==> config.mk <==
export PLATFORM = ihp-sg13g2
export DESIGN_NAME = bcd_scan_decoder_flat
export DESIGN_NICKNAME = d
export VERILOG_FILES = /design/src/rtl/bcd_scan_decoder_pkg.sv /design/src/rtl/bcd_scan_decoder_if.sv /design/src/rtl/bcd_scan_decoder_dec_bcd10.sv /design/src/rtl/bcd_scan_decoder.sv /design/src/flat_wrapper.sv
export SDC_FILE = /design/constraint.sdc
export NUM_CORES = 1
export LEC_CHECK = 0
export ABC_AREA = 1
export BUFFER_PORTS_ARGS = -buffer_cell sg13g2_buf_2
export CORE_AREA = 18 18 118 97
export CTS_BUF_LIST = sg13g2_buf_4
export DETAILED_ROUTE_END_ITERATION = 8
export DIE_AREA = 0 0 136 115
export PLACE_DENSITY = 0.88
export SLEW_MARGIN = 20
export SYNTH_ARGS = -nofsm -noshare
export SYNTH_HDL_FRONTEND = slang
export SYNTH_SLANG_ARGS = --single-unit
==> constraint.sdc <==
create_clock -name clk -period 1.25 [get_ports clk]
set_input_delay 0.125 -clock clk [delete_from_list [all_inputs] [get_ports clk]]
set_output_delay 0.125 -clock clk [all_outputs]
set_load 0.05 [all_outputs]
==> src/rtl/bcd_scan_decoder_pkg.sv <==
`default_nettype none
// +----------------------------------------------------------------------------+
// | dec_pkg : shared BCD-to-decimal constants and helper functions              |
// | Revision: 1.0                                                              |
// +----------------------------------------------------------------------------+
package dec_pkg;

  localparam logic [9:0] DEC_OFF = 10'b11_1111_1111;

  function automatic logic is_bcd_valid(input logic [3:0] code);
    return code < 4'd10;
  endfunction

  function automatic logic [9:0] bcd_to_dec10_n(input logic [3:0] code);
    logic [9:0] dec_n;
    dec_n = DEC_OFF;
    if (is_bcd_valid(code)) dec_n = ~(10'd1 << code);
    return dec_n;
  endfunction

endpackage
`default_nettype wire

==> src/rtl/bcd_scan_decoder_if.sv <==
`default_nettype none
// +----------------------------------------------------------------------------+
// | bcd_scan_decoder_if : digit input and lamp-drive bundle of the scanner      |
// | Revision: 1.0                                                              |
// +----------------------------------------------------------------------------+
interface bcd_scan_decoder_if #(
  parameter int NUM_DIG = 4
);
  logic                   en;
  logic [4*NUM_DIG-1:0]   entrada;
  logic                   clr_erro;
  logic [9:0]             saida;
  logic [NUM_DIG-1:0]     sel;
  logic                   frame_tick;
  logic                   erro;

  modport master (
    output en, entrada, clr_erro,
    input  saida, sel, frame_tick, erro
  );

  modport slave (
    input  en, entrada, clr_erro,
    output saida, sel, frame_tick, erro
  );
endinterface
`default_nettype wire

==> src/rtl/bcd_scan_decoder_dec_bcd10.sv <==
`default_nettype none
// +----------------------------------------------------------------------------+
// | dec_bcd10 : combinational 4-to-10 active-low decimal decoder               |
// | Revision: 1.0                                                              |
// +----------------------------------------------------------------------------+
module dec_bcd10
  import dec_pkg::*;
(
  input  logic [3:0] bcd,
  output logic [9:0] dec_n,
  output logic       valid
);

  assign dec_n = bcd_to_dec10_n(bcd);
  assign valid = is_bcd_valid(bcd);

endmodule
`default_nettype wire

==> src/rtl/bcd_scan_decoder.sv <==
`default_nettype none
// +----------------------------------------------------------------------------+
// | bcd_scan_decoder : multiplexed BCD lamp scanner with blanking and error    |
// | Revision: 1.0                                                              |
// +----------------------------------------------------------------------------+
module bcd_scan_decoder
  import dec_pkg::*;
#(
  parameter int NUM_DIG  = 4,
  parameter int DIV      = 1000,
  parameter int DEAD     = 2,
  parameter int BLANK_LZ = 1
) (
  input  logic               clk,
  input  logic               rst,
  bcd_scan_decoder_if.slave  bus
);

  localparam int IDX_W = (NUM_DIG > 1) ? $clog2(NUM_DIG) : 1;
  localparam int PRE_W = $clog2(DIV);
  localparam logic [PRE_W-1:0] PRE_LAST = PRE_W'(DIV - 1);
  localparam logic [IDX_W-1:0] IDX_LAST = IDX_W'(NUM_DIG - 1);

  logic [PRE_W-1:0]       r_presc;
  logic [IDX_W-1:0]       r_idx;
  logic [4*NUM_DIG-1:0]   r_snap;
  logic                   r_primed;
  logic [9:0]             r_saida;
  logic [NUM_DIG-1:0]     r_sel;
  logic                   r_tick;
  logic                   r_erro;

  logic [NUM_DIG-1:0]     w_hi_zero;
  logic [3:0]             w_d;
  logic                   w_hz;
  logic [9:0]             w_dec;
  logic                   w_valid;
  logic                   w_live;
  logic                   w_wrap;
  logic                   w_cap;
  logic                   w_blank;
  logic [NUM_DIG-1:0]     w_sel_n;

  // w_hi_zero[i]: every digit above slot i is zero, so slot i holds a leading zero
  for (genvar i = 0; i < NUM_DIG; i++) begin : g_hi_zero
    if (i == NUM_DIG - 1) begin : g_top
      assign w_hi_zero[i] = 1'b1;
    end else begin : g_mid
      assign w_hi_zero[i] = ~|r_snap[4*NUM_DIG-1:4*(i+1)];
    end
  end

  always_comb begin
    w_d  = 4'd0;
    w_hz = 1'b0;
    for (int i = 0; i < NUM_DIG; i++) begin
      if (r_idx == IDX_W'(i)) begin
        w_d  = r_snap[4*i +: 4];
        w_hz = w_hi_zero[i];
      end
    end
  end

  dec_bcd10 u_dec (
    .bcd   (w_d),
    .dec_n (w_dec),
    .valid (w_valid)
  );

  if (DEAD == 0) begin : g_nodead
    assign w_live = bus.en;
  end else begin : g_dead
    assign w_live = bus.en && (r_presc >= PRE_W'(DEAD));
  end

  assign w_wrap  = (r_presc == PRE_LAST);
  assign w_cap   = bus.en && (!r_primed || (w_wrap && (r_idx == IDX_LAST)));
  assign w_blank = (BLANK_LZ != 0) && (w_d == 4'd0) && w_hz && (r_idx != '0);
  assign w_sel_n = w_live ? ~(NUM_DIG'(1) << r_idx) : '1;

  always_ff @(posedge clk) begin
    if (rst) begin
      r_presc  <= '0;
      r_idx    <= '0;
      r_snap   <= '0;
      r_primed <= 1'b0;
      r_saida  <= DEC_OFF;
      r_sel    <= '1;
      r_tick   <= 1'b0;
      r_erro   <= 1'b0;
    end else begin
      if (bus.en) begin
        r_primed <= 1'b1;
        if (w_wrap) begin
          r_presc <= '0;
          r_idx   <= (r_idx == IDX_LAST) ? '0 : r_idx + IDX_W'(1);
        end else begin
          r_presc <= r_presc + PRE_W'(1);
        end
      end
      if (w_cap) r_snap <= bus.entrada;
      r_tick  <= w_cap;
      r_saida <= (bus.en && !w_blank) ? w_dec : DEC_OFF;
      r_sel   <= w_sel_n;
      // a fresh invalid code outranks a simultaneous clear
      r_erro  <= (bus.en && !w_valid) || (r_erro && !bus.clr_erro);
    end
  end

  assign bus.saida      = r_saida;
  assign bus.sel        = r_sel;
  assign bus.frame_tick = r_tick;
  assign bus.erro       = r_erro;

endmodule
`default_nettype wire
==> src/flat_wrapper.sv <==
// flat-port wrapper written by rule: the top's interface ports become plain ports
module bcd_scan_decoder_flat import dec_pkg::*;
#(
  parameter int NUM_DIG  = 4,
  parameter int DIV      = 1000,
  parameter int DEAD     = 2,
  parameter int BLANK_LZ = 1
)
  (clk, rst, bus_en, bus_entrada, bus_clr_erro, bus_saida, bus_sel, bus_frame_tick, bus_erro);
  bcd_scan_decoder_if #(.NUM_DIG(NUM_DIG)) bus_i ();
  input  logic clk;
  input  logic rst;
  input wire logic [$bits(bus_i.en)-1:0] bus_en;
  input wire logic [$bits(bus_i.entrada)-1:0] bus_entrada;
  input wire logic [$bits(bus_i.clr_erro)-1:0] bus_clr_erro;
  output wire logic [$bits(bus_i.saida)-1:0] bus_saida;
  output wire logic [$bits(bus_i.sel)-1:0] bus_sel;
  output wire logic [$bits(bus_i.frame_tick)-1:0] bus_frame_tick;
  output wire logic [$bits(bus_i.erro)-1:0] bus_erro;
  assign bus_i.en = bus_en;
  assign bus_i.entrada = bus_entrada;
  assign bus_i.clr_erro = bus_clr_erro;
  assign bus_saida = bus_i.saida;
  assign bus_sel = bus_i.sel;
  assign bus_frame_tick = bus_i.frame_tick;
  assign bus_erro = bus_i.erro;
  bcd_scan_decoder #(.NUM_DIG(NUM_DIG), .DIV(DIV), .DEAD(DEAD), .BLANK_LZ(BLANK_LZ)) u_core (.clk(clk), .rst(rst), .bus(bus_i));
endmodule
; Yosys cells after proc, flatten, opt, wreduce, memory -nomap -nowiden
; Cells that the tools add are included.
[classes]
n_shift = 2
addsub = 2
order_cmp = 2
reduce_logical = 26
mux = 10
bitwise_logic = 5
n_eq_ne = 4
[ops]
columns = op, n
row1 = 4-bit 2-to-1 mux, 4
row2 = 12-bit OR reduction, 1
row3 = 10-bit by 1-bit adder with 10-bit output (second input constant), 1
row4 = 10-bit == test (second input constant), 1
row5 = 10-bit by 2-bit >= comparator with 1-bit output (second input constant), 1
row6 = 10-bit 2-to-1 mux, 1
row7 = 10-bit inverter, 1
row8 = 1-bit by 4-bit left shift with 10-bit output (first input constant), 1
row9 = 1-bit logical AND, 8
row10 = 8-bit OR reduction, 1
row11 = 1-bit zero test, 7
row12 = 2-bit == test (second input constant), 2
row13 = 4-bit zero test, 1
row14 = 4-bit less-than comparator (second input constant), 1
row15 = 1-bit 2-to-1 mux, 4
row16 = 4-bit inverter, 1
row17 = 4-bit OR reduction, 1
row18 = 1-bit by 2-bit left shift with 4-bit output (first input constant), 1
row19 = 1-bit inverter, 3
row20 = 3-bit OR reduction, 1
row21 = 2-bit by 1-bit adder with 2-bit output (second input constant), 1
row22 = 2-bit by 1-bit == test with 1-bit output (second input constant), 1
row23 = 2-bit zero test, 1
row24 = 1-bit logical OR, 2
row25 = 4 further kinds, 4
[totals]
output_inout_bits = 16
wordCells = 59
ff_bits = 45

; Logic depth before layout (Yosys ltp)
; Gate-level depths: netlist of run 1.
[logic_depth]
depth_word = 12
ltp_mapped = 10
depth_no_buf = 9

; Cells and area by module
; Synthesis of run 1 repeated with hierarchy kept, for this count alone.
[hier_totals]
hier_cells = 298
hier_area_um2 = 4252.9
[modules_own_cells]
columns = mod, seq_area_each_um2, n_inst, area_each_um2, cells_each
row1 = bcd_scan_decoder, 2204.5, 1, 4089.6, 278
row2 = dec_bcd10, 0.0, 1, 163.3, 20

; Least setup slack after synthesis of run 1
; OpenSTA, ideal clock, no wires.
[synth_path]
path_type = reg-to-reg
start = register u_core.r_presc[6]
end = register u_core.r_snap[10]
period_less_slack_ns = 0.979
t_arrival_ns = 0.862
path_slack_ns = 0.271
t_required_ns = 1.133
setup_ns = 0.117
stages_incl_launch_ff = 10
cell_sequence = dfrbpq_1 > nand2_1 > nor2_2 > nand4_1 > buf_4 > and2_1 > buf_4 > buf_16 > nor2_2 > nor2_1
[synth_via]
elab_chain_cells = 4
[synth_rtl]
columns = element, line_no
row1 = from (decl), bcd_scan_decoder.sv:24  ; logic [PRE_W-1:0] r_presc;
row2 = from (signal assigned), bcd_scan_decoder.sv:98  ; r_presc <= r_presc + PRE_W'(1);
row3 = 10-bit == test, bcd_scan_decoder.sv:76  ; assign w_wrap = (r_presc == PRE_LAST);
row4 = 1-bit logical AND, bcd_scan_decoder.sv:77  ; assign w_cap = bus.en && (!r_primed || (w_wrap && (r_idx == IDX_LAST)));
row5 = 1-bit logical OR, bcd_scan_decoder.sv:77
row6 = 1-bit logical AND, bcd_scan_decoder.sv:77
row7 = to (signal assigned), bcd_scan_decoder.sv:101  ; if (w_cap) r_snap <= bus.entrada;
row8 = to (decl), bcd_scan_decoder.sv:26  ; logic [4*NUM_DIG-1:0] r_snap;
; Every way passes these cells.
; A chain may end at the register's enable or synchronous reset.

; Worst setup path after layout of run 1
[layout_path]
start = register u_core.r_idx[0]
end = register u_core.r_saida[9], in the netlist u_core.bus.saida[9]
[layout_via]
elab_chain_cells = 12
elab_cells_between_ends = 24
[layout_rtl]
columns = element, line_no
row1 = from (decl), bcd_scan_decoder.sv:25  ; logic [IDX_W-1:0] r_idx;
row2 = from (signal assigned), bcd_scan_decoder.sv:96  ; r_idx <= (r_idx == IDX_LAST) ? '0 : r_idx + IDX_W'(1);
row3 = 2-bit zero test, bcd_scan_decoder.sv:57  ; if (r_idx == IDX_W'(i)) begin
row4 = 4-bit 2-to-1 mux (4 in a row), bcd_scan_decoder.sv:57
row5 = 4-bit zero test, bcd_scan_decoder.sv:78  ; assign w_blank = (BLANK_LZ != 0) && (w_d == 4'd0) && w_hz && (r_idx != '0);
row6 = 1-bit logical AND (2 in a row), bcd_scan_decoder.sv:78
row7 = 1-bit zero test, bcd_scan_decoder.sv:103  ; r_saida <= (bus.en && !w_blank) ? w_dec : DEC_OFF;
row8 = 1-bit logical AND, bcd_scan_decoder.sv:103
row9 = 1-bit inverter (no line), n/a
row10 = 3-bit OR reduction (no line), n/a
row11 = to (signal assigned), bcd_scan_decoder.sv:103
row12 = to (decl), bcd_scan_decoder.sv:28  ; logic [9:0] r_saida;
; Parallel ways exist; a longest one is shown, timed or not.

==> results.md, run 1 <==
- Status: complete, no violations
- Post-route DRC: 0
- First-pass detailed-route iteration total: 4
- Largest net degree at the start of global routing: 9
- Startpoint types: flip-flop
- Cells after synthesis: 277
- Share of post-route cells with drive strength above 1: around 21%
- CTS clk-pin slew, worst paths: 0.05 ns
- Antenna violations before repair: 0
- Clock network power share: a little over a fifth
- Filler cell count: between 300 and 400
- Period utilisation layout: 92.4%
- Final ANT Viol Nets: 0
- Core footprint: approximately 7500 µm²
- Hold Slack: 0.0410 ns
- Critical Path Fanout Max: 8
- Setup ws final: 0.0949 ns
- Max clock buf depth: 2
- TritonCTS clock tree: built
- Int Power: approximately 2.3 mW
- Die area: 15600 µm²
- Initial Utilization: 56.5%
- Via density per instance: 5.11
- Critical Path Start: u_core.r_idx[0]$_SDFFE_PP0P_
- Post-Route Utilization: between 60 and 70%
- DRT iter0 DRCs: 58
- # Taps: 0
- First-pass GRT wire length: 11.9 mm
- Max-cap violations: 0
- Vias in the first global route: between 2000 and 2500
- Design Power: approximately 2.8 mW
- Final WL: ~7.2 mm
- Die width: 136 µm
- Reg2reg end: u_core.bus.saida[9]$_SDFF_PP1_
- Lkg Pwr: roughly 170 nW
- Global route overflow: 0
- Inserted Clock Buffers: 9
- CP Data Arrival Time: about 1.3 ns
- Worst vdd ir: ~3700 µV
- Inst Count DP: roughly 360
- Fin cells: 380
- Pre-CTS setup slack: between 0.02 and 0.025 ns
- Sequential share of power: a little under three quarters
- Site Rows: 20
- Die H: ~120 µm
- Cell count of the worst reg-to-reg path: 9
- Sw Share: 16.8%
- Hold Fails Final Rpt: 0
- Gr usage total: between 7 and 8%
- Critical path data required time: 1.36 ns
- Synthesized area: 4240 µm²
- Pins over their fanout limit: 0
- Clk_skew: ~0.0068 ns
- FF-to-FF Start: u_core.r_idx[0]$_SDFFE_PP0P_
- Distinct cells, synth: 24
- Clk root buf: buf_4
- # H-tree levels: 3
- Max Slew Vio Count: 0
- Crit path kind: flip-flop to flip-flop
- F_max: approximately 0.87 GHz
- CP endpoint kind: flip-flop
- ANT cells: 0
- Comb pwr share: under 10%
- Via Count: 1942
- NetSw: around 460 µW
- Avg Synthesized Cell Area: around 15 µm²
- Worst Tran Pin Value: approximately 0.22 ns
- Routability cong.: roughly 0.50
- Post-layout net count: approximately 400
- Worst Setup EP: u_core.bus.saida[9]$_SDFF_PP1_
- Worst hold path type: primary input to flip-flop
- Final setup vio count: 0
- Power per Cell Area: approximately 550 nW/µm²
- Avg WL per Cell: around 19 µm
- Hpwl dp: 5.79 mm
- Warnings, synthesis: 1
- Synthesis-to-layout area growth: 18.7%
- Min Tclk post-route: 1.16 ns
- Sequential area share after synthesis: about half
- Worst-skew pair later-pin latency: ~0.23 ns
- Number of synthesized register bits: 45
- IO buf count: 35
- Slew margin rel.: about nine tenths
- R2R Setup Slk: around 0.095 ns
- Area after DPL: slightly below 5000 µm²
- Clock sink count: 45
- Fin Setup TNS: 0 ns
- I/O pin count: 36
- Post-route cell area: ~5000 µm²
- Hold buffers post-CTS: 0
worst max-delay path: stages, from the launching register on:
cell and delay (ns):
dfrbpq_2 0.22, buf_2 0.12, nand3_1 0.06, nand2_1 0.07
nor2_2 0.12, nand2_2 0.09, nor2_2 0.08, nand2_2 0.08
buf_1 0.13, nand3_1 0.06
flip-flops by register name (all words and copies together), names as in the netlist:
name                   cells
u_core.r_snap             16
u_core.bus.frame_tick      1
u_core.r_primed            1
u_core.r_idx               2
u_core.bus.sel             4
u_core.bus.saida          10
u_core.bus.erro            1
u_core.r_presc            10
timing repair:
item	4_1_cts	5_1_grt
gates resized for setup	1	8
setup buffers	0	4
endpoints found under the setup margin	1	19
endpoints found under the hold margin	0	0
layout by cell type (no fill, tap or decap), drive strengths merged:
| cell type | n |
|---|---|
| a21oi | 8 |
| and2 | 1 |
| buf | 67 |
| dfrbpq | 45 |
| inv | 24 |
| nand2 | 53 |
| nand2b | 4 |
| nand3 | 32 |
| nand3b | 14 |
| nand4 | 1 |
| nor2 | 69 |
| nor2b | 1 |
| nor3 | 13 |
| nor4 | 1 |
| o21ai | 1 |
| tiehi | 45 |
| xnor2 | 1 |
cells by family after synthesis:
kind of cell,count (synthesis),share of synthesized area (%)
compound gates,9,2.05
xor+xnor,1,0.342
buf+inv,32,7.10
flops,45,52.0
other cells,1,0.171
simple gates,189,38.4
final cells by class:
cell class	count	area (µm²)	share of cell area (%)
sequential	45	2210	43.9
multi-input combinational	199	1740	34.6
timing repair buffer	58	495	9.84
tie	45	327	6.49
clock buffer	9	131	2.59
inverter	21	118	2.34
clock inverter	3	16.3	0.324
routing by layer:
metal	wire length [µm]	part of all wire [%]	vias to the layer above	GRT usage (%)
Metal2	3790	53	824	17.5
Metal1	-	-	1078	-
Metal4	154	2.1	2	0
Metal3	3260	45	38	11.4
Metal5	5	0.069	-	0
how the worst min path moves through the flow:
stage | end | depth (start not counted) | from | slack (ns)
after floorplan | u_core.r_snap[8]$_SDFFE_PP0P_ | 2 | bus_entrada[8] | 0.23
after global placement | u_core.r_primed$_SDFFE_PP0P_ | 2 | rst | 0.28
after detailed placement | u_core.r_primed$_SDFFE_PP0P_ | 2 | rst | 0.28
after CTS | u_core.r_primed$_SDFFE_PP0P_ | 2 | rst | 0.02
after global routing | u_core.r_primed$_SDFFE_PP0P_ | 2 | rst | 0.01
final | u_core.r_primed$_SDFFE_PP0P_ | 2 | rst | 0.04
power groups by stage:
stage          clock network [mW]  logic (mW)  registers [mW]
6_report                    0.581       0.216            1.97
5_1_grt                     0.671       0.243            1.97
4_1_cts                     0.606       0.214            1.96
3_5_place_dp                    0       0.212            1.99
3_3_place_gp                    0       0.205            1.99
2_1_floorplan                   0       0.150            1.99
cells in the mapped netlist:
master | number | area (µm²)
a21oi_1 | 7 | 63.5
inv_1 | 21 | 114
nor2_2 | 16 | 174
buf_1 | 2 | 14.5
tiehi | 1 | 7.26
nand3b_1 | 14 | 178
dfrbpq_1 | 45 | 2200
nand2_2 | 5 | 54.4
nor3_1 | 13 | 118
nor2_1 | 53 | 385
o21ai_1 | 1 | 9.07
nand4_1 | 1 | 10.9
buf_2 | 3 | 27.2
nand2_1 | 48 | 348
and2_1 | 1 | 9.07
buf_16 | 1 | 45.4
nor2b_2 | 1 | 12.7
a21oi_2 | 1 | 14.5
nor4_1 | 1 | 10.9
xnor2_1 | 1 | 14.5
buf_4 | 2 | 29.0
buf_8 | 3 | 70.8
nand3_1 | 32 | 290
nand2b_1 | 4 | 36.3
No activity file was read; power rests on OpenSTA's default activity.
==> inputs of run 2 (changes only) <==
- CAP_MARGIN: default -> 20
- SETUP_SLACK_MARGIN: default -> 0.15
==> run 2 against run 1 <==
  * Worst setup slack better by 0.064 ns
  * Non-clock buffer count up 22
  * Fmax up 5.9%
  * Critical path depth unchanged
  * Largest power group unchanged
  * Highest routed layer is now Metal4
==> results.md, run 2 (synthesis gave the netlist of run 1 again) <==
- Die H: 115 µm (unchanged)
- Hold Fails Final Rpt: 0 (unchanged)
- Biggest register: u_core.r_snap
- Final WL: 8.12 mm (+13%)
- Avg WL per Cell: 20.2 µm (+6.3%)
- Die area: 15600 µm² (unchanged)
- Startpoint types: flip-flop
- FF-to-FF Start: u_core.r_idx[1]$_SDFFE_PP0P_
- Most frequent cells in the layout: tiehi (45), nor2_1 (44), nand2_1 (41)
- Clock network power share: 20.9% (about the same)
- Final setup vio count: 0 (unchanged)
- Post-layout net count: 421 (+5.5%)
- Setup ws final: 0.159 ns (+0.0639 ns)
- TritonCTS clock tree: built
- Status: complete, no violations
- Via Count: 2110 (+8.7%)
- Inserted Clock Buffers: 9 (unchanged)
- Post-route DRC: 0 (unchanged)
- NetSw: 480 µW (+3.4%)
- CP endpoint kind: flip-flop
- Max reg flops: 16 (unchanged)
- Via density per instance: 5.25 (+2.7%)
- Hold buffers post-CTS: 0 (unchanged)
- CP Data Arrival Time: 1.20 ns (-0.06 ns)
- # H-tree levels: 3 (unchanged)
- Worst Tran Pin Value: 0.226 ns (+0.00204 ns)
- Initial Utilization: 56.5% (unchanged)
- First-pass detailed-route iteration total: 4 (unchanged)
- IO buf count: 35 (unchanged)
- I/O pin count: 36 (unchanged)
- Routability cong.: 0.496 (unchanged)
- RSZ-0062 raised after global routing: yes
- Period utilisation layout: 87.3% (-5.1 points)
- First-pass GRT wire length: 12.0 mm (+1.1%)
- Pins over their fanout limit: 0 (unchanged)
- Clock sink count: 45 (unchanged)
- Clk root buf: buf_4
- Core footprint: 7510 µm² (unchanged)
- DRT iter0 DRCs: 114 (+97%)
- # Taps: 0 (unchanged)
- Synthesis-to-layout area growth: 26.8%
- Lkg Pwr: 157 nW (-9.4%)
- Pre-CTS setup slack: 0.0218 ns (unchanged)
- Gr usage total: 7.11% (+0.060 points)
- Worst vdd ir: 3180 µV (-15%)
- Min Tclk post-route: 1.09 ns (-0.0639 ns)
- Reg2reg end: u_core.bus.saida[3]$_SDFF_PP1_
- Fin Setup TNS: 0 ns (unchanged)
- Max-cap violations: 0 (unchanged)
- R2R Setup Slk: 0.16 ns (+0.06 ns)
- Crit path kind: flip-flop to flip-flop
- ANT cells: 0 (unchanged)
- Clk_skew: 0.00722 ns (+0.000403 ns)
- Hold Slack: 0.0387 ns (-0.00238 ns)
- Sw Share: 17.2% (+0.38 points)
- Worst Setup EP: u_core.bus.saida[3]$_SDFF_PP1_
- Worst-skew pair later-pin latency: 0.23 ns (about the same)
- Commonest non-fill, non-tap cell in the layout: tiehi
- Int Power: 2.31 mW (+0.64%)
- Worst hold path type: primary input to flip-flop
- Share of post-route cells with drive strength above 1: 28.4% (+7.6 points)
- Cell count of the worst reg-to-reg path: 9 (unchanged)
- Antenna violations before repair: 0 (unchanged)
- CTS clk-pin slew, worst paths: 0.05 ns (about the same)
- Vias in the first global route: 2031 (+0.99%)
- Comb pwr share: 8.6% (+0.8 points)
- Critical path data required time: 1.36 ns (about the same)
- Power per Cell Area: 519 nW/µm² (-5.3%)
- Global route overflow: 0 (unchanged)
- Sequential share of power: 70.5% (-0.7 points)
- Critical Path Start: u_core.r_idx[1]$_SDFFE_PP0P_
- Site Rows: 20 (unchanged)
- Max clock buf depth: 2 (unchanged)
- Max Slew Vio Count: 0 (unchanged)
- Final ANT Viol Nets: 0 (unchanged)
- Hpwl dp: 5.79 mm (unchanged)
- Die width: 136 µm (unchanged)
- Slew margin rel.: 91.0% (about the same)
- Critical Path Fanout Max: 7 (-1)
- F_max: 0.916 GHz (+5.9%)
- Largest net degree at the start of global routing: 9 (unchanged)
run 2: layer usage:
metal / wire, µm / up-vias / track usage (%)
Metal5: 0 / - / 0
Metal4: 286 / 0 / 0
Metal3: 3390 / 66 / 11.4
Metal2: 4440 / 922 / 17.8
Metal1: - / 1122 / -
run 2: timing repair:
item | 4_1_cts | 5_1_grt
resized for setup | 9 | 44
cloned | 0 | 0
endpoints found under the setup margin | 21 | 35
pin swaps | 4 | 12
setup buffers | 5 | 21
run 2: layout make-up:
type                            instances  area [µm²]
Clock inverter                          3        16.3
Timing Repair Buffer                   80         737
Multi-Input combinational cell        199        1820
Inverter                               21         123
Tie cell                               45         327
Sequential cell                        45        2220
Clock buffer                            9         131
Fill cell                             377        2130
run 2: metrics by stage:
step                total power, mW  util [%]  instances  cell area (µm²)
CTS                            2.79      67.1        381             5040
floorplan                      2.14         -        321             4560
finish                         2.79      71.6        402             5380
global route                   2.91      71.6        402             5380
detailed placement             2.20      64.4        364             4840
global placement               2.19      64.4        364             4840
run 2: power by group through the flow:
stage	Combinational, mW	Sequential [mW]	Clock, mW
final	0.240	1.97	0.584
after global routing	0.267	1.97	0.674
after CTS	0.219	1.96	0.606
after detailed placement	0.212	1.99	0
after global placement	0.205	1.99	0
after floorplan	0.150	1.99	0
run 2: worst min path at each step:
stage                         from                             to  slack [ns]  depth (start not counted)
global route                   rst   u_core.r_primed$_SDFFE_PP0P_       0.008                          2
CTS                            rst   u_core.r_primed$_SDFFE_PP0P_        0.02                          2
detailed placement             rst   u_core.r_primed$_SDFFE_PP0P_        0.28                          2
global placement               rst   u_core.r_primed$_SDFFE_PP0P_        0.28                          2
finish                         rst   u_core.r_primed$_SDFFE_PP0P_        0.04                          2
floorplan           bus_entrada[8]  u_core.r_snap[8]$_SDFFE_PP0P_        0.23                          2
run 2: worst max-delay path, cell delays in order, from the launching register on:
cell and delay (ns):
dfrbpq_2 0.24, buf_4 0.13, nand3_1 0.10, nand2_1 0.08, nor2_2 0.06, buf_1 0.09, inv_1 0.05, nand2_1 0.07
nor2_1 0.07, nand3_1 0.09
==> inputs of run 3 (changes only) <==
- RECOVER_POWER: default -> 25
==> run 3 against run 2 <==
  * Worst hold slack is essentially flat
  * Global-route usage is the same
  * Non-clock buffer count is the same
  * Sequential share of layout area grew 0.16 points
  * Critical path depth is the same
==> results.md, run 3 (synthesis gave the netlist of run 1 again) <==
- Startpoint types: flip-flop
- Post-route cell area: 5350 µm² (-0.47%)
- DRT iter0 DRCs: 126 (+11%)
- Critical Path Fanout Max: 7 (unchanged)
- Max reg flops: 16 (unchanged)
- Clk_skew: 0.00819 ns (+0.000979 ns)
- Commonest non-fill, non-tap cell in the layout: buf_1
- TritonCTS clock tree: built
- Final WL: 8.12 mm (about the same)
- Biggest register: u_core.r_snap
- Via Count: 2109 (-0.047%)
- First-pass GRT wire length: 12.0 mm (unchanged)
- Power per Cell Area: 521 nW/µm² (+0.38%)
- Worst hold path type: primary input to flip-flop
- Post-route DRC: 0 (unchanged)
- Critical path data required time: 1.36 ns (about the same)
- Antenna violations before repair: 0 (unchanged)
- CP endpoint kind: flip-flop
- Worst vdd ir: 3270 µV (+2.8%)
- Sequential Area: 2220 µm² (about the same)
- Largest net degree at the start of global routing: 9 (unchanged)
- Most frequent cells in the layout: buf_1 (48), tiehi (45), nor2_1 (44)
- Via density per instance: 5.25 (about the same)
- Site Rows: 20 (unchanged)
- Sw Share: 17.2% (+0.026 points)
- Inst Count DP: 364 (unchanged)
- Inserted Clock Buffers: 9 (unchanged)
- NetSw: 481 µW (about the same)
- Synthesis-to-layout area growth: 26.2%
- Int Power: 2.31 mW (-0.13%)
- Clock network power share: 21.0% (about the same)
- I/O pin count: 36 (unchanged)
- First-pass detailed-route iteration total: 4 (unchanged)
- Crit path kind: flip-flop to flip-flop
- Gr usage total: 7.11% (unchanged)
- Share of post-route cells with drive strength above 1: 24.9% (-3.5 points)
- Design Power: 2.79 mW (about the same)
- CTS clk-pin slew, worst paths: 0.05 ns (about the same)
- Fin Setup TNS: 0 ns (unchanged)
- Comb pwr share: 8.5% (about the same)
- Die area: 15600 µm² (unchanged)
- # H-tree levels: 3 (unchanged)
- Max-cap violations: 0 (unchanged)
- Fin cells: 402 (unchanged)
- Area of the multi-input gates: 1820 µm² (unchanged)
- Initial Utilization: 56.5% (unchanged)
- Min Tclk post-route: 1.09 ns (+0.00114 ns)
- Max Slew Vio Count: 0 (unchanged)
- IO buf count: 35 (unchanged)
- Core footprint: 7510 µm² (unchanged)
- Clock sink count: 45 (unchanged)
- Critical Path Start: u_core.r_idx[1]$_SDFFE_PP0P_
- Pins over their fanout limit: 0 (unchanged)
- # Taps: 0 (unchanged)
- Die width: 136 µm (unchanged)
- Slowest cell on the critical path: dfrbpq_2
- Worst-skew pair later-pin latency: 0.24 ns (about the same)
- Hold Crit Start: rst
- Hpwl dp: 5.79 mm (unchanged)
- Slew margin rel.: 91.0% (about the same)
- Max clock buf depth: 2 (unchanged)
- ANT cells: 0 (unchanged)
- Die H: 115 µm (unchanged)
- Worst-path cell chain: buf_4 > nand3_1 > nand2_1 > nor2_2 > buf_1 > inv_1 > nand2_1 > nor2_1 > nand3_1
- Final setup vio count: 0 (unchanged)
- Global route overflow: 0 (unchanged)
- Hold Fails Final Rpt: 0 (unchanged)
- Area after DPL: 4840 µm² (unchanged)
- Routability cong.: 0.496 (unchanged)
- Sequential share of power: 70.5% (about the same)
- CP Data Arrival Time: 1.20 ns (about the same)
- Lkg Pwr: 157 nW (-0.27%)
- CP max stage delay: 0.24 ns (about the same)
- Filler cell count: 387 (+2.7%)
- Hold buffers post-CTS: 0 (unchanged)
- Post-Route Utilization: 71.3% (-0.34 points)
- FF-to-FF Start: u_core.r_idx[1]$_SDFFE_PP0P_
- Period utilisation layout: 87.4% (+0.092 points)
- Clk root buf: buf_4
- Final ANT Viol Nets: 0 (unchanged)
- RSZ-0062 raised after global routing: yes
- Status: complete, no violations
- Avg WL per Cell: 20.2 µm (about the same)
- Post-layout net count: 421 (unchanged)
- Vias in the first global route: 2031 (unchanged)
- F_max: 0.915 GHz (-0.10%)
- Worst Tran Pin Value: 0.226 ns (-0.000125 ns)
==> run 3: cell count changes in the layout (fill, tap and decap cells not counted) <==
cell / before / now
dfrbpq_1: 35 / 36
dfrbpq_2: 10 / 9
buf_1: 35 / 48
buf_2: 38 / 25
==> run 3: power by group through the flow <==
stage	logic (mW)	clock network (mW)	registers, mW
4_1_cts	0.219	0.606	1.96
6_report	0.238	0.585	1.97
3_3_place_gp	0.205	0	1.99
2_1_floorplan	0.150	0	1.99
3_5_place_dp	0.212	0	1.99
5_1_grt	0.265	0.674	1.97
==> run 3: area by class of cell <==
type                            count  share of cell area, %
Tie cell                           45                   6.10
Multi-Input combinational cell    199                   34.0
Inverter                           21                   2.31
Clock buffer                        9                   2.44
Sequential cell                    45                   41.5
Clock inverter                      3                  0.305
Timing Repair Buffer               80                   13.3
==> run 3: what timing repair did <==
item                       4_1_cts  5_1_grt
gates resized for setup          9       44
setup endpoints to repair       21       35
pin swaps                        4       12
gates cloned                     0        0
setup buffers                    5       21
hold endpoints to repair         0        0
==> run 3: worst max-delay path, delay by kind of cell (launching register included) <==
family	cells	cell delay [ns]
buf+inv	3	0.27
flops	1	0.24
simple gates	6	0.47
==> run 3: stage by stage <==
step	hold WS (ns)	setup slack [ns]
floorplan	0.231	0.271
global placement	0.277	0.0697
detailed placement	0.281	0.0218
CTS	0.0236	0.144
global route	0.00837	0.0627
finish	0.0388	0.158
==> run 3: final timing paths <==
path / endpoint / slack, ns / cells past startpoint
min reg2reg: u_core.r_primed$_SDFFE_PP0P_ / 0.31 / 2
min: u_core.r_primed$_SDFFE_PP0P_ / 0.04 / 2
max: u_core.bus.saida[3]$_SDFF_PP1_ / 0.16 / 9
max reg2reg: u_core.bus.saida[3]$_SDFF_PP1_ / 0.16 / 9
==> run 3: per-layer routing <==
layer | vias to the layer above | wire, µm | GRT usage [%] | share of wire, %
Metal1 | 1121 | - | - | -
Metal2 | 911 | 4430 | 17.8 | 54
Metal3 | 77 | 3370 | 11.4 | 41
Metal4 | 0 | 324 | 0 | 4.0
Metal5 | - | 0 | 0 | 0
